[src/rtl/riscv_pkg.sv]
// Shared definitions for the RISC-V pipeline: data width, ResultSrc encodings
// and the memory-stage handshake FSM states.
package riscv_pkg;

  localparam int XLEN = 32;

  localparam logic [1:0] RES_ALU = 2'b00;
  localparam logic [1:0] RES_MEM = 2'b01;
  localparam logic [1:0] RES_PC4 = 2'b10;

  typedef enum logic [1:0] {
    MS_IDLE = 2'd0,
    MS_REQ  = 2'd1,
    MS_RESP = 2'd2
  } mem_state_t;

endpackage

[src/rtl/Register.sv]
// Generic pipeline register with synchronous active-high reset and load enable.
module Register #(
  parameter int WIDTH = 32
) (
  input  logic             clk,
  input  logic             rst,
  input  logic             En,
  input  logic [WIDTH-1:0] D,
  output logic [WIDTH-1:0] Q
);

  always_ff @(posedge clk) begin
    if (rst) begin
      Q <= '0;
    end else if (En) begin
      Q <= D;
    end
  end

endmodule

[src/rtl/dmem_handshake.sv]
// Data-memory request/response FSM: drives dmem_req, computes the M-stage
// stall and flags the single cycle in which load data is accepted.
module dmem_handshake
  import riscv_pkg::*;
(
  input  logic clk,
  input  logic rst,
  input  logic is_store,
  input  logic is_load,
  input  logic dmem_gnt,
  input  logic dmem_rvalid,
  output logic dmem_req,
  output logic stall,
  output logic rdata_valid
);

  mem_state_t state, next_state;
  logic       access;
  logic       granted;

  assign access = is_store | is_load;

  always_ff @(posedge clk) begin
    if (rst) begin
      state <= MS_IDLE;
    end else begin
      state <= next_state;
    end
  end

  always_comb begin
    next_state  = state;
    dmem_req    = 1'b0;
    granted     = 1'b0;
    rdata_valid = 1'b0;
    case (state)
      MS_IDLE: begin
        if (access) begin
          dmem_req = 1'b1;
          if (dmem_gnt) begin
            granted    = 1'b1;
            next_state = is_load ? MS_RESP : MS_IDLE;
          end else begin
            next_state = MS_REQ;
          end
        end
      end
      MS_REQ: begin
        // Inputs are frozen by the stall, so access should stay asserted here
        if (access) begin
          dmem_req = 1'b1;
          if (dmem_gnt) begin
            granted    = 1'b1;
            next_state = is_load ? MS_RESP : MS_IDLE;
          end
        end else begin
          next_state = MS_IDLE;
        end
      end
      MS_RESP: begin
        if (dmem_rvalid) begin
          rdata_valid = 1'b1;
          next_state  = MS_IDLE;
        end
      end
      default: next_state = MS_IDLE;
    endcase
  end

  assign stall = (is_store & ~granted) | (is_load & ~rdata_valid);

endmodule

[src/rtl/mux3X1.sv]
// Three-input mux; the unused fourth select code falls back to input 0.
module mux3X1 #(
  parameter int WIDTH = 32
) (
  input  logic [WIDTH-1:0] in0,
  input  logic [WIDTH-1:0] in1,
  input  logic [WIDTH-1:0] in2,
  input  logic [1:0]       sel,
  output logic [WIDTH-1:0] out
);

  always_comb begin
    out = in0;
    case (sel)
      2'b01:   out = in1;
      2'b10:   out = in2;
      default: out = in0;
    endcase
  end

endmodule

[src/rtl/memory_stage.sv]
// Memory stage: issues data-memory accesses, stalls the pipeline front while
// one is outstanding, and holds the M/W registers plus writeback mux.
module memory_stage #(
  parameter int XLEN = riscv_pkg::XLEN
) (
  input  logic            clk,
  input  logic            rst,
  input  logic [XLEN-1:0] ALUResultM,
  input  logic [XLEN-1:0] WriteDataM,
  input  logic [4:0]      RdM,
  input  logic [XLEN-1:0] PCPlus4M,
  input  logic            RegWriteM,
  input  logic [1:0]      ResultSrcM,
  input  logic            MemWriteM,
  output logic            dmem_req,
  output logic            dmem_we,
  output logic [XLEN-1:0] dmem_addr,
  output logic [XLEN-1:0] dmem_wdata,
  input  logic            dmem_gnt,
  input  logic            dmem_rvalid,
  input  logic [XLEN-1:0] dmem_rdata,
  output logic            StallM,
  output logic [XLEN-1:0] ResultW,
  output logic [4:0]      RdW,
  output logic            RegWriteW
);

  import riscv_pkg::*;

  localparam int MW_WIDTH = 3 * XLEN + 5 + 1 + 2;

  logic            is_store;
  logic            is_load;
  logic            rdata_valid;
  logic [XLEN-1:0] read_data_next;
  logic [XLEN-1:0] ALUResultW;
  logic [XLEN-1:0] ReadDataW;
  logic [XLEN-1:0] PCPlus4W;
  logic [1:0]      ResultSrcW;
  logic [4:0]      rd_next;
  logic            reg_write_next;
  logic [MW_WIDTH-1:0] mw_d;
  logic [MW_WIDTH-1:0] mw_q;

  // A simultaneous store+load decode resolves as a store
  assign is_store = MemWriteM;
  assign is_load  = (ResultSrcM == RES_MEM) & ~MemWriteM;

  assign dmem_we    = MemWriteM;
  assign dmem_addr  = ALUResultM;
  assign dmem_wdata = WriteDataM;

  dmem_handshake u_handshake (
    .clk         (clk),
    .rst         (rst),
    .is_store    (is_store),
    .is_load     (is_load),
    .dmem_gnt    (dmem_gnt),
    .dmem_rvalid (dmem_rvalid),
    .dmem_req    (dmem_req),
    .stall       (StallM),
    .rdata_valid (rdata_valid)
  );

  // Read data only updates on an accepted response so stray rvalids are harmless
  assign read_data_next = rdata_valid ? dmem_rdata : ReadDataW;
  assign rd_next        = StallM ? 5'd0 : RdM;
  assign reg_write_next = StallM ? 1'b0 : RegWriteM;

  assign mw_d = {ALUResultM, read_data_next, PCPlus4M, rd_next, reg_write_next, ResultSrcM};

  Register #(.WIDTH(MW_WIDTH)) u_mw_reg (
    .clk (clk),
    .rst (rst),
    .En  (1'b1),
    .D   (mw_d),
    .Q   (mw_q)
  );

  assign {ALUResultW, ReadDataW, PCPlus4W, RdW, RegWriteW, ResultSrcW} = mw_q;

  mux3X1 #(.WIDTH(XLEN)) u_result_mux (
    .in0 (ALUResultW),
    .in1 (ReadDataW),
    .in2 (PCPlus4W),
    .sel (ResultSrcW),
    .out (ResultW)
  );

endmodule
[config.mk]
export PLATFORM = asap7
export DESIGN_NAME = memory_stage
export DESIGN_NICKNAME = d
export VERILOG_FILES = /design/src/rtl/riscv_pkg.sv /design/src/rtl/Register.sv /design/src/rtl/dmem_handshake.sv /design/src/rtl/mux3X1.sv /design/src/rtl/memory_stage.sv
export SDC_FILE = /design/constraint.sdc
export NUM_CORES = 1
export LEC_CHECK = 0
export ABC_AREA = 0
export ABC_CLOCK_PERIOD_IN_PS = 280
export BUFFER_PORTS_ARGS = -buffer_cell BUFx2_ASAP7_75t_R
export CORE_MARGIN = 1
export CORE_UTILIZATION = 45
export CORNER = BC
export DETAILED_ROUTE_END_ITERATION = 6
export GPL_TIMING_DRIVEN = 0
export PLACE_DENSITY = 0.77
export SLEW_MARGIN = 25
export SYNTH_ARGS = -nofsm -noshare
export SYNTH_HDL_FRONTEND = slang
export SYNTH_SLANG_ARGS = --single-unit
[constraint.sdc]
# times in ps, capacitances in fF
create_clock -name clk -period 280 [get_ports clk]
set_input_delay 28 -clock clk [delete_from_list [all_inputs] [get_ports clk]]
set_output_delay 28 -clock clk [all_outputs]
set_load 3 [all_outputs]
[asap7_excerpts/config.mk]
# Excerpt of asap7/config.mk
# A value set with ?= is a default, which the design's own settings replace.
export DONT_USE_CELLS          = *x1p*_ASAP7* *xp*_ASAP7*
export DONT_USE_CELLS          += SDF* ICG*
export PLACE_DENSITY ?= 0.60
export MIN_ROUTING_LAYER       ?= M2
export MIN_CLK_ROUTING_LAYER   ?= M4
export MAX_ROUTING_LAYER       ?= M7
[asap7_excerpts/tech.lef]
# Excerpt of asap7/lef/asap7_tech_1x_201209.lef
LAYER M1
  TYPE ROUTING ;
  DIRECTION VERTICAL ;
  PITCH 0.036 ;
  WIDTH 0.018 ;
END M1
LAYER M2
  TYPE ROUTING ;
  DIRECTION HORIZONTAL ;
  WIDTH 0.018 ;
  PITCH 0.045 0.036 ;
END M2
LAYER M3
  TYPE ROUTING ;
  DIRECTION VERTICAL ;
  PITCH 0.036 ;
  WIDTH 0.018 ;
END M3
LAYER M4
  TYPE ROUTING ;
  DIRECTION HORIZONTAL ;
  PITCH 0.048 ;
  WIDTH 0.024 ;
END M4
LAYER M5
  TYPE ROUTING ;
  DIRECTION VERTICAL ;
  PITCH 0.048 ;
  WIDTH 0.024 ;
END M5
LAYER M6
  TYPE ROUTING ;
  DIRECTION HORIZONTAL ;
  PITCH 0.064 ;
  WIDTH 0.032 ;
END M6
LAYER M7
  TYPE ROUTING ;
  DIRECTION VERTICAL ;
  PITCH 0.064 ;
  WIDTH 0.032 ;
  TYPE ROUTING ;
  DIRECTION VERTICAL ;
END M7
# Excerpt of asap7/lef/asap7sc7p5t_28_R_1x_220121a.lef
SITE asap7sc7p5t
  CLASS CORE ;
  SIZE 0.054 BY 0.270 ;
END asap7sc7p5t
[asap7_excerpts/setRC.tcl]
# Excerpt of asap7/setRC.tcl
# Resistance in kohm and capacitance in fF, per um of wire. Final timing uses extracted values instead.
set_layer_rc -layer M2 -resistance 4.62311E-02 -capacitance 1.84542E-01
set_layer_rc -layer M3 -resistance 3.63251E-02 -capacitance 1.53955E-01
set_layer_rc -layer M4 -resistance 2.03083E-02 -capacitance 1.89434E-01
set_layer_rc -layer M5 -resistance 1.93005E-02 -capacitance 1.71593E-01
set_layer_rc -layer M6 -resistance 1.18619E-02 -capacitance 1.76146E-01
set_layer_rc -layer M7 -resistance 1.25311E-02 -capacitance 1.47030E-01
set_wire_rc -signal -resistance 3.23151E-02 -capacitance 1.73323E-01
set_wire_rc -clock -resistance 5.13971E-02 -capacitance 1.44549E-01
[asap7_excerpts/cells.lib]
/* An excerpt, not the whole library; the values are those that the flow read. Cells: for some kinds
   of gate, the type with the most total area after synthesis of run 1. Some cells of the worst
   setup path after layout of run 1 are included. Delay tables are given for some arcs of that path,
   cut to the rows and columns near its slews and loads. Where several tables fit an arc's edges,
   the slowest sets its delay; tables that set no delay on this path are left out. All files have
   the units and conditions of the first. Other cells, attributes and tables are omitted. */
/* asap7/lib/NLDM/asap7sc7p5t_AO_RVT_FF_nldm_211120.lib.gz */
library (asap7sc7p5t_AO_RVT_FF_nldm_211120) {
  delay_model : table_lookup;
  capacitive_load_unit (1,ff);
  leakage_power_unit : "1pW";
  time_unit : "1ps";
  voltage_unit : "1V";
  input_threshold_pct_fall : 50;
  input_threshold_pct_rise : 50;
  nom_temperature : 0;
  nom_voltage : 0.77;
  output_threshold_pct_fall : 50;
  output_threshold_pct_rise : 50;
  slew_lower_threshold_pct_fall : 10;
  slew_lower_threshold_pct_rise : 10;
  slew_upper_threshold_pct_fall : 90;
  slew_upper_threshold_pct_rise : 90;
  operating_conditions (PVT_0P77V_0C) {
    process : 1;
    temperature : 0;
    voltage : 0.77;
  }
  lu_table_template (delay_template_7x7_x1) {
    variable_1 : input_net_transition;
    variable_2 : total_output_net_capacitance;
  }
  cell (AO22x1_ASAP7_75t_R) {
    area : 0.13122;
    pin (Y) {
      direction : output;
      function : "(A1 * A2) + (B1 * B2)";
      timing () {
        related_pin : "A1";
        timing_sense : positive_unate;
        timing_type : combinational;
        when : "(A2 * !B1 * B2)";
        cell_fall (delay_template_7x7_x1) {
          index_1 ("20, 40");
          index_2 ("0.72, 1.44, 2.88");
          values ( \
            "21.8103, 24.1771, 28.1651", \
            "25.6466, 28.0771, 32.1441" \
          );
        }
      }
    }
    pin (A1) {
      direction : input;
      capacitance : 0.415121;
    }
    pin (A2) {
      direction : input;
      capacitance : 0.451093;
    }
    pin (B1) {
      direction : input;
      capacitance : 0.439486;
    }
    pin (B2) {
      direction : input;
      capacitance : 0.466129;
    }
  }
}
/* asap7/lib/NLDM/asap7sc7p5t_INVBUF_RVT_FF_nldm_220122.lib.gz */
library (asap7sc7p5t_INVBUF_RVT_FF_nldm_211120) {
  lu_table_template (delay_template_7x7_x1) {
    variable_1 : input_net_transition;
    variable_2 : total_output_net_capacitance;
  }
  cell (BUFx2_ASAP7_75t_R) {
    area : 0.0729;
    leakage_power () {
      value : 86.9786;
    }
    pin (Y) {
      direction : output;
      function : "A";
      timing () {
        related_pin : "A";
        timing_sense : positive_unate;
        timing_type : combinational;
        cell_fall (delay_template_7x7_x1) {
          index_1 ("5, 10, 20, 40");
          index_2 ("1.44, 2.88, 5.76, 11.52, 23.04");
          values ( \
            "13.3951, 15.6055, 19.421, 26.363, 39.8217", \
            "15.033, 17.2451, 21.0313, 27.9712, 41.4448", \
            "18.1586, 20.3794, 24.1683, 31.066, 44.5322", \
            "22.9131, 25.2633, 29.1814, 36.1697, 49.6531" \
          );
        }
      }
    }
    pin (A) {
      direction : input;
      capacitance : 0.577042;
    }
  }
}
/* asap7/lib/NLDM/asap7sc7p5t_OA_RVT_FF_nldm_211120.lib.gz */
library (asap7sc7p5t_OA_RVT_FF_nldm_211120) {
  cell (OA211x2_ASAP7_75t_R) {
    area : 0.11664;
    leakage_power () {
      value : 109.87;
    }
    pin (Y) {
      direction : output;
      function : "(A1 * B * C) + (A2 * B * C)";
    }
    pin (A1) {
      direction : input;
      capacitance : 0.541166;
    }
    pin (A2) {
      direction : input;
      capacitance : 0.570419;
    }
    pin (B) {
      direction : input;
      capacitance : 0.437017;
    }
    pin (C) {
      direction : input;
      capacitance : 0.447261;
    }
  }
}
/* asap7/lib/NLDM/asap7sc7p5t_SIMPLE_RVT_FF_nldm_211120.lib.gz */
library (asap7sc7p5t_SIMPLE_RVT_FF_nldm_250407) {
  lu_table_template (delay_template_7x7) {
    variable_1 : input_net_transition;
    variable_2 : total_output_net_capacitance;
  }
  cell (AND2x2_ASAP7_75t_R) {
    area : 0.08748;
    cell_leakage_power : 91.3895;
    leakage_power () {
      value : 91.3895;
    }
    pin (Y) {
      direction : output;
      function : "(A * B)";
    }
    pin (A) {
      direction : input;
      capacitance : 0.565527;
    }
    pin (B) {
      direction : input;
      capacitance : 0.577011;
    }
  }
  cell (NAND2x1_ASAP7_75t_R) {
    area : 0.08748;
    cell_leakage_power : 73.0228;
    leakage_power () {
      value : 73.0228;
    }
    pin (Y) {
      direction : output;
      function : "(!A) + (!B)";
    }
    pin (A) {
      direction : input;
      capacitance : 1.07898;
    }
    pin (B) {
      direction : input;
      capacitance : 1.08055;
    }
  }
  cell (OR3x1_ASAP7_75t_R) {
    area : 0.08748;
    pin (Y) {
      direction : output;
      function : "(A) + (B) + (C)";
      timing () {
        related_pin : "A";
        timing_sense : positive_unate;
        timing_type : combinational;
        cell_fall (delay_template_7x7) {
          index_1 ("10, 20, 40");
          index_2 ("2.88, 5.76");
          values ( \
            "26.045, 33.4353", \
            "28.8915, 36.2849", \
            "33.542, 41.0852" \
          );
        }
      }
    }
    pin (A) {
      direction : input;
      capacitance : 0.653695;
    }
    pin (B) {
      direction : input;
      capacitance : 0.613187;
    }
    pin (C) {
      direction : input;
      capacitance : 0.646268;
    }
  }
}
/* asap7/lib/NLDM/asap7sc7p5t_SEQ_RVT_FF_nldm_220123.lib */
library (asap7sc7p5t_SEQ_RVT_FF_nldm_220123) {
  lu_table_template (delay_template_7x7) {
    variable_1 : input_net_transition;
    variable_2 : total_output_net_capacitance;
  }
  cell (DFFHQNx1_ASAP7_75t_R) {
    area : 0.2916;
    leakage_power () {
      value : 150.698;
    }
    pin (QN) {
      direction : output;
      function : "IQN";
      timing () {
        related_pin : "CLK";
        timing_sense : non_unate;
        timing_type : rising_edge;
        cell_fall (delay_template_7x7) {
          index_1 ("20, 40");
          index_2 ("5.76, 11.52");
          values ( \
            "54.6668, 69.46", \
            "58.5865, 73.3693" \
          );
        }
      }
    }
    pin (CLK) {
      direction : input;
      capacitance : 0.52201;
    }
    pin (D) {
      direction : input;
      capacitance : 0.62135;
    }
    ff (IQN,IQNN) {
      clocked_on : "CLK";
      next_state : "!D";
    }
  }
}
# == Cells and area after synthesis of run 1, for the excerpt's cell types ==
# synth_cells_by_type
cell,n,total_area_um2
DFFHQNx1,106,30.910
OA211x2,61,7.115
BUFx2,93,6.780
AND2x2,74,6.474
NAND2x1,63,5.511
AO22x1,4,0.525
OR3x1,1,0.087
types not in the excerpt (13),160,12.743
all cells,562,70.144

# == Slew, load and delay along the final worst setup path of run 1 ==
# With extracted wires. A load is pins plus wire; the timer also models wire resistance, so a delay can differ from the table's value at that load.
# layout_launch
path_kind,flip-flop to output port
launch_clock_arrival_ps,49.1
# layout_path_arcs
cell,arc,edge_in_out,wire_delay_in_ps,input_transition_ps,load_fF,cell_delay_ps
DFFHQNx1,CLK -> QN,rise -> fall,0.0,20.9,5.83,54.5
OR3x1,A -> Y,fall -> fall,1.0,39.9,3.75,35.5
BUFx2,A -> Y,fall -> fall,0.2,25.0,11.25,31.3
AO22x1,A1 -> Y,fall -> fall,0.5,33.1,0.75,24.4
BUFx2,A -> Y,fall -> fall,0.1,8.6,3.35,17.2
# layout_capture
t_arrival_ps,214.2
required_ps,252.0
slack_ps,37.8

==> flow_summary.toml, run 1 <==
[detailed_routing]
detailed_route_drc_error_count = 0
detail_route.wirelength.m2_microns = 637
drtIter0Drc = 104
detail_route.wl_per_cell_microns = 1.80
route.detailed.vias_per_inst = 5.95
antenna_left = 0
route.m3.wl_microns = 896
drt-pass1-iter-count = 4
totalWireLength_mm = 1.88
routed_m4_length_microns = 199
num_vias = 6226

[clock_network]
h-tree-depth = 3
cts.path.max_buffers = 2
number_of_gates_resized_after_cts = 0
clk_pin_slew_ps = 21
tritoncts_clock_tree = "built"
numClockSinks = 106
cts-root-buf = "BUFx4"
clkLatencyLatePin_ps = 49
numCtsBuffers = 9

[grt]
grt_max_degree = 16
grt-ovfl-total = 0
grt_pass1_vias = 6225
gr-usage-all-layers_pct = 10.7
first_pass_grt_wire_length_mm = 2.85

[power_and_ir_drop]
vdd_drop_max_mv = 3.38
reg_power_share_pct = 49.6
power-per-cell-area_nw_per_um2 = 11800
p_switching_uw = 324
share_clk_of_total_power_pct = 24.8
power_switching_share_pct = 27.1
fin_total_pwr_uw = 1200
leakage_power_uw = 0.0639
power_report.internal_total_uw = 875
p_comb_share_pct = 25.6

[finish]
area_delta_synth_final_pct = 45.3
nNetsFinal = 1093
layout.cell_area.non_filler_sq_um = 102
antennaDiodeCount = 0
fill_cells = 760
multi_input_comb_area_sq_um = 29.1
layout_common_cells = "BUFx2, DFFHQNx1, AND2x2"
final_common_cell = "BUFx2"
layout-drive-gt1-share_pct = 66.6
sequential_cell_area_sq_um = 30.9

[floorplanning]
io-pin-count = 246
num_rows = 45
core-area_sq_um = 151
chipHeight_microns = 14.5
chipWidth_microns = 14.5
initial_utilization_pct = 46.5
die_area_sq_um = 210

[critical_path]
criticalPathCategory = "flip-flop to output port"
arrival_ps = 214
cp_data_required_time_ps = 252
depth_of_the_worst_register_to_register_path = 5
critical_path.startpoint_type = "flip-flop"
setup.reg_to_reg.worst_slack_ps = 109
worstPathMaxFanout = 10
rr_startpoint = "u_handshake.state[1]"
critPathCaptureType = "output port"
worstReg2RegEnd = "u_mw_reg.Q[54]"
worst_setup_path_startpoint = "u_handshake.state[1]"

[synth]
synth_largest_type_area_fraction_pct = 44.1
ys_top_cells_by_area = "DFFHQNx1, OA211x2, BUFx2"
synth.yosys.warnings = 1
synth_area_per_cell_sq_um = 0.125
yosys.area.top_type = "DFFHQNx1"
synthesis.instances = 562
cell_variety_after_synth = 20
netlist_area_sq_um = 70.1
yosysSeqAreaShare_pct = 44.1
ys_ff_latch = 106
synth_nets = 703

[min_path]
hold-path-cell-count = 3
hold_path.class = "input port to flip-flop"
hold_end = "u_mw_reg.Q[98]"
hold_path_startpoint = "ALUResultM[26]"

[placed_design]
dpl-instance-area_sq_um = 88.3
io_buffer_count = 213
globalplace.congestion = 0.558
dp.final_hpwl_mm = 1.32
placement.setup.worst_slack_ps = 96.5

[timing]
setup_slack_ps = 37.8
clock.fmax_ghz = 4.13
rsz0062_at_grt = "no"
hold_slack_ps = 2.49
period_share_pct = 86.5
min_period_ps = 242
final_max_slew_viol_count = 0
worst_slew_margin_rel_pct = 81.6
timing.setup.tns_ps = 0
clock-skew-final_ps = 3.03
tightestPinTransition_ps = 58.7
report.final.hold_viol_count = 0
setup-violations-final = 0

[run_status]
outcome = "finished, final reports clean"

[job]
cap_viol_max_count = 0
-- critical path, cell delays in order, from the launching register on --
cell and delay [ps]:
DFFHQNx1 55, OR3x1 35, BUFx2 31, AO22x1 24, BUFx2 17
-- power by group through the flow --
stage          clock network, uW  registers [uW]  logic, uW
3_3_place_gp                   0             616        252
4_1_cts                      300             595        301
2_1_floorplan                  0             615        161
5_1_grt                      315             596        319
6_report                     298             595        306
3_5_place_dp                   0             616        254
-- through the flow --
stage / util [%] / instances
after global placement: 58.5 / 865
final: 67.5 / 1046
after detailed placement: 58.5 / 865
after CTS: 66.8 / 1031
after global routing: 67.5 / 1046
after floorplan: - / 562
-- layout make-up --
class,count,share of cell area [%]
buffer,106,8.00
clock buffer,13,1.34
clock inverter,2,0.143
inverter,44,1.90
multi-input combinational,306,28.6
sequential,106,30.3
tap,90,2.58
timing repair buffer,379,27.1
-- metal layers --
layer	track usage [%]	up-vias	part of all wire, %
M4	3.83	158	11
M3	22.2	432	48
M2	20.4	3109	34
M1	-	2527	-
M5	5.97	0	7.7
M6	0	0	0
M7	0	-	0
-- synth_stat cells (all sizes together) --
master / instances
BUF: 106
DFFHQN: 106
AND2: 74
NAND2: 63
AO21: 61
OA211: 61
INV: 44
NOR2: 31
AO22: 4
AOI21: 4
AND3: 2
OR4: 2
AND4: 1
AO31: 1
AOI221: 1
OR3: 1
-- flip-flops by register name (all words and copies together) (netlist names) --
register and flops:
u_handshake.state 2, u_mw_reg.Q 104
-- cells by family (layout without fill, tap and decap cells) --
logic type / count (synthesis) / count (layout) / synth area share [%]
compound gates: 132 / 132 / 19.8
buf+inv: 150 / 544 / 14.4
flops: 106 / 106 / 44.1
simple gates: 174 / 174 / 21.8
-- how the worst max path moves through the flow --
stage                     slack [ps]     end
after floorplan                  117  StallM
after global placement            97  StallM
after detailed placement          96  StallM
after CTS                         39  StallM
after global routing              33  StallM
final                             38  StallM
-- repair_timing --
item	4_1_cts	5_1_grt
setup buffers	0	0
hold buffers	151	15
endpoints found under the hold margin	105	15
No activity file was read; power rests on OpenSTA's default activity.
==> run 2: changes to the inputs <==
- ABC_CLOCK_PERIOD_IN_PS: 280 -> 300
- clock period: 280 -> 300 ps (I/O delays scaled with it)
==> run 2 against run 1 <==
Flip-flop and latch count unchanged. Clock skew down 0.091 ps. Die area unchanged. Global-route usage down 0.61 points. Core utilization down 2.0 points. Combinational power down 11%. Critical endpoint unchanged.
==> flow_summary.toml, run 2 (same netlist as run 1, synthesis figures left out) <==
[clock_network]
tritoncts_clock_tree = "built"
cts.path.max_buffers = 2
clkLatencyLatePin_ps = 49
cts-root-buf = "BUFx4"
numClockSinks = 106
h-tree-depth = 3
clk_pin_slew_ps = 22
numCtsBuffers = 9

[detailed_routing]
antenna_left = 0
drt-pass1-iter-count = 4
detailed_route_drc_error_count = 0
totalWireLength_mm = 1.77
detail_route.wl_per_cell_microns = 1.76
num_vias = 5923
route.detailed.vias_per_inst = 5.90
drtIter0Drc = 112

[job]
cap_viol_max_count = 0

[power_and_ir_drop]
p_switching_uw = 296
power_report.internal_total_uw = 807
reg_power_share_pct = 50.3
power_switching_share_pct = 26.8
vdd_drop_max_mv = 2.94
leakage_power_uw = 0.0621
share_clk_of_total_power_pct = 25.0
power-per-cell-area_nw_per_um2 = 11200
p_comb_share_pct = 24.7

[finish]
largest_register = "u_mw_reg.Q"
final_common_cell = "BUFx2"
antennaDiodeCount = 0
layout.core_utilization_pct = 65.5
fill_cells = 792
area_delta_synth_final_pct = 40.9
layout-drive-gt1-share_pct = 65.1
biggest_registers_after_layout = "u_mw_reg.Q x104, u_handshake.state x2"
largest_reg_flops = 104
nNetsFinal = 1051
layout_common_cells = "BUFx2, DFFHQNx1, AND2x2"

[grt]
first_pass_grt_wire_length_mm = 2.69
grt_pass1_vias = 5947
grt-ovfl-total = 0
grt_max_degree = 16
gr-usage-all-layers_pct = 10.1

[timing]
report.final.hold_viol_count = 0
min_period_ps = 242
period_share_pct = 80.7
final_max_slew_viol_count = 0
clock.fmax_ghz = 4.13
setup-violations-final = 0
rsz0062_at_grt = "no"
timing.setup.tns_ps = 0
worst_slew_margin_rel_pct = 82.9
tightestPinTransition_ps = 54.8
clock-skew-final_ps = 2.94

[critical_path]
critPathCaptureType = "output port"
timing.critical_path.slowest_cell_delay_ps = 54
critical-path-top-delay-family = "flip-flops"
crit_chain = "OR3x1, BUFx2, AO22x1, BUFx2"
critical-path-slowest-cell = "DFFHQNx1"
rr_startpoint = "u_handshake.state[1]"
critical_path.startpoint_type = "flip-flop"
worst_setup_path_startpoint = "u_handshake.state[1]"
cp.buffers_inverters = 2
criticalPathCategory = "flip-flop to output port"
arrival_ps = 212
cp_data_required_time_ps = 270
worstPathMaxFanout = 10
cpMostUsedCell = "BUFx2"

[floorplanning]
core-area_sq_um = 151
chipHeight_microns = 14.5
initial_utilization_pct = 46.5
io-pin-count = 246
chipWidth_microns = 14.5
num_rows = 45
die_area_sq_um = 210

[min_path]
hold_path.class = "input port to flip-flop"
hold_path_startpoint = "ALUResultM[21]"

[placed_design]
dp.final_hpwl_mm = 1.32
io_buffer_count = 213
globalplace.congestion = 0.558

[run_status]
outcome = "finished, final reports clean"
[run 2: cell types whose count changed in the layout (fill, tap and decap cells not counted)]
cell,change
BUFx2,-42
[run 2: metrics by stage]
step | setup slack [ps] | total power [uW] | cells | instance area [sq um] | hold WS, ps
6_report | 57.8 | 1100 | 1004 | 98.9 | 2.10
5_1_grt | 50.7 | 1130 | 1004 | 98.9 | -0.257
4_1_cts | 56.9 | 1100 | 986 | 97.5 | 0.0869
3_5_place_dp | 114 | 812 | 865 | 88.3 | 43.9
3_3_place_gp | 115 | 811 | 865 | 88.3 | 43.8
2_1_floorplan | 135 | 725 | 562 | 70.1 | 32.2
[run 2: worst min-delay path: stages]
cell	delay [ps]
BUFx2	10
BUFx2	13
AND2x2	13
[run 2: final cells by class]
class                           instances  area, sq um  area share (%)
Buffer                                106         8.15            8.24
Clock buffer                           13         1.37            1.39
Clock inverter                          2        0.146           0.147
Inverter                               44         1.94            1.96
Multi-Input combinational cell        306         29.1            29.5
Sequential cell                       106         30.9            31.3
Tap cell                               90         2.62            2.65
Timing Repair Buffer                  337         24.6            24.9
[run 2: repair_timing]
item,4_1_cts,5_1_grt
hold buffers,106,18
gates resized for setup,0,0
endpoints found under the hold margin,105,18
setup buffers,0,0
[run 2: final timing paths]
path | endpoint | cells past startpoint | slack, ps
max | StallM | 4 | 58
max reg2reg | u_mw_reg.Q[54] | 5 | 131
min reg2reg | u_mw_reg.Q[69] | 2 | 57
min | u_mw_reg.Q[93] | 3 | 2
[run 2: routing by layer]
metal,GRT usage (%),wire length (microns),part of all wire [%],vias up
M4,3.89,197,11,149
M6,0,0,0,0
M2,19.7,608,34,2914
M5,5.56,143,8.1,0
M7,0,0,0,-
M3,20.4,815,46,417
M1,-,-,-,2443
[run 2: power groups by stage]
stage	Combinational, uW	Clock (uW)	Sequential, uW
after floorplan	151	0	574
after global placement	235	0	575
after detailed placement	237	0	575
after CTS	268	280	556
after global routing	284	292	556
final	272	276	555
==> run 3: changes to the inputs <==
- ABC_AREA: 0 -> 1
- ABC_CLOCK_PERIOD_IN_PS: 300 -> 200
- CORE_UTILIZATION: 45 -> 43
- clock period: 300 -> 200 ps (I/O delays scaled with it)
==> run 3 against run 2 <==
The flow now finishes with violations (setup timing). Core utilization is 3.1 points higher. Critical path depth is 1 higher. Largest cell class unchanged. Cell count is 6.7% higher.
==> flow_summary.toml, run 3 <==
[timing]
setup_slack_ps = -20.2
setup-violations-final = 32
report.final.hold_viol_count = 0
tightestPinTransition_ps = 41.1
final_max_slew_viol_count = 0
clock-skew-final_ps = 3.28
worst_slew_margin_rel_pct = 87.2
period_share_pct = 110
rsz0062_at_grt = "yes"
timing.setup.tns_ps = -529
clock.fmax_ghz = 4.54
min_period_ps = 220

[critical_path]
cp_data_required_time_ps = 180
cp.buffers_inverters = 3
timing.critical_path.slowest_cell_delay_ps = 41
critPathCaptureType = "output port"
worstPathMaxFanout = 10
critical-path-slowest-cell = "DFFHQNx1"
cpMostUsedCell = "BUFx6f"
criticalPathCategory = "flip-flop to output port"
crit_chain = "BUFx6f, XNOR2x2, BUFx6f, AO221x1, BUFx3"
critical-path-top-delay-family = "buffers and inverters"
critical_path.startpoint_type = "flip-flop"
arrival_ps = 200

[finish]
layout_common_cells = "BUFx2, INVx1, DFFHQNx1"
layoutNonFillerInstCount = 1071
nNetsFinal = 1119
fill_cells = 693
layout-drive-gt1-share_pct = 69.9
biggest_registers_after_layout = "u_mw_reg.Q x104, u_handshake.state x2"
largest_reg_flops = 104
antennaDiodeCount = 0
final_common_cell = "BUFx2"
area_delta_synth_final_pct = 55.9
largest_register = "u_mw_reg.Q"

[floorplanning]
die_area_sq_um = 206
initial_utilization_pct = 44.0
io-pin-count = 246
num_rows = 45
core-area_sq_um = 150
chipWidth_microns = 14.4
chipHeight_microns = 14.4

[power_and_ir_drop]
vdd_drop_max_mv = 4.83
power-per-cell-area_nw_per_um2 = 16800
leakage_power_uw = 0.0649
fin_total_pwr_uw = 1720

[detailed_routing]
routed_m4_length_microns = 164
drtIter0Drc = 134
totalWireLength_mm = 1.82
route.detailed.vias_per_inst = 5.70
detail_route.wl_per_cell_microns = 1.70
num_vias = 6106
detail_route.wirelength.m2_microns = 594
detailed_route_drc_error_count = 0
antenna_left = 0
route.m3.wl_microns = 906
drt-pass1-iter-count = 4

[synth]
synth_most_common_cell = "INVx1"
synth.yosys.warnings = 1
synthesis.instances = 536
yosys.area.top_type = "DFFHQNx1"
ys_ff_latch = 106
synth_largest_type_area_fraction_pct = 47.0
synth_top_flop_cell = "DFFHQNx1"
synth_nets = 677
netlist_area_sq_um = 65.8
cell_variety_after_synth = 20
synthTopCellsByCount = "INVx1, DFFHQNx1, BUFx2"
synth_area_per_cell_sq_um = 0.123
ys_async_rst_share_pct = 0
yosysSeqAreaShare_pct = 47.0
ys_top_cells_by_area = "DFFHQNx1, BUFx2, OA21x2"

[placed_design]
place_inst = 839
globalplace.congestion = 0.558
io_buffer_count = 213
dp.final_hpwl_mm = 1.20
placement.setup.worst_slack_ps = 25.4

[clock_network]
cts.path.max_buffers = 2
numClockSinks = 106
cts-root-buf = "BUFx4"
tritoncts_clock_tree = "built"
clk_pin_slew_ps = 21
clkLatencyLatePin_ps = 49
h-tree-depth = 3
numCtsBuffers = 9

[run_status]
outcome = "finished with violations"
failed_checks = "setup timing"

[grt]
grt-ovfl-total = 0
grt_pass1_vias = 6004
first_pass_grt_wire_length_mm = 2.70
gr-usage-all-layers_pct = 10.3
grt_max_degree = 16

[min_path]
hold_path.class = "input port to flip-flop"

[job]
cap_viol_max_count = 0
run 3: cell types whose count changed in the layout (fill, tap and decap cells not counted), sizes merged, moves of 3 or more:
cell,previous run,this run
AO21,61,2
AO221,0,32
BUF,456,543
OAI21,0,3
AND3,2,34
NOR2,31,7
AO22,4,0
INV,46,112
OA211,61,0
AND2,74,70
OA21,0,64
NAND2,63,0
run 3: worst paths after layout:
path / from / cells after the start / slack [ps] / endpoint
hold reg to reg: u_mw_reg.Q[60] / 3 / 56 / u_mw_reg.Q[60]
hold / removal: ResultSrcM[0] / 4 / 2 / u_mw_reg.Q[0]
setup / recovery: u_mw_reg.Q[1] / 5 / -20 / ResultW[26]
setup reg to reg: u_handshake.state[1] / 5 / 43 / u_mw_reg.Q[62]
run 3: cell families after synthesis:
| logic type | Yosys count | synth area share [%] |
|---|---|---|
| buffers and inverters | 210 | 18.6 |
| AND/OR/NAND/NOR | 114 | 15.6 |
| flip-flops | 106 | 47.0 |
| AO/OA/AOI/OAI | 105 | 18.5 |
| XOR/XNOR | 1 | 0.244 |
run 3: area by class of cell:
| class | count | area (sq um) | area share [%] |
|---|---|---|---|
| multi-input combinational | 220 | 22.7 | 22.1 |
| inverter | 111 | 4.91 | 4.79 |
| tap | 90 | 2.62 | 2.56 |
| clock buffer | 13 | 1.69 | 1.65 |
| buffer | 99 | 7.63 | 7.43 |
| clock inverter | 1 | 0.0729 | 0.0711 |
| timing repair buffer | 431 | 32.0 | 31.2 |
| sequential | 106 | 30.9 | 30.1 |
run 3: power by group:
group          switching, uW  internal (uW)
logic                    180            247
registers               10.3            818
clock network            249            218
total                    440           1280
run 3: worst register-to-register path: cells and delay by family, from the launching register on:
family	cells	stage delay, ps
AO/OA/AOI/OAI	2	38
buffers and inverters	2	37
flip-flops	1	49
AND/OR/NAND/NOR	1	26
run 3: repair_timing:
action / CTS / global route
setup buffers: 1 / 4
setup endpoints to repair: 33 / 32
gates cloned: 0 / 1
gates resized for setup: 40 / 7
hold buffers: 172 / 40
endpoints found under the hold margin: 106 / 20
pin swaps: 1 / 5
run 3: through the flow:
step | utilization, % | instance area, sq um | hold slack [ps]
floorplan | - | 65.8 | 14.7
global placement | 56.1 | 83.9 | 33.7
detailed placement | 56.1 | 83.9 | 33.8
CTS | 66.2 | 99.0 | -17.1
global route | 68.6 | 103 | 1.17
finish | 68.6 | 103 | 2.22
run 3: per-layer routing:
metal / vias up / GRT usage, % / share of wire [%]
M5: 2 / 5.71 / 8.5
M1: 2489 / - / -
M6: 0 / 0 / 0
M4: 171 / 3.90 / 9.0
M3: 437 / 21.5 / 50
M2: 3007 / 19.0 / 33
M7: - / 0 / 0
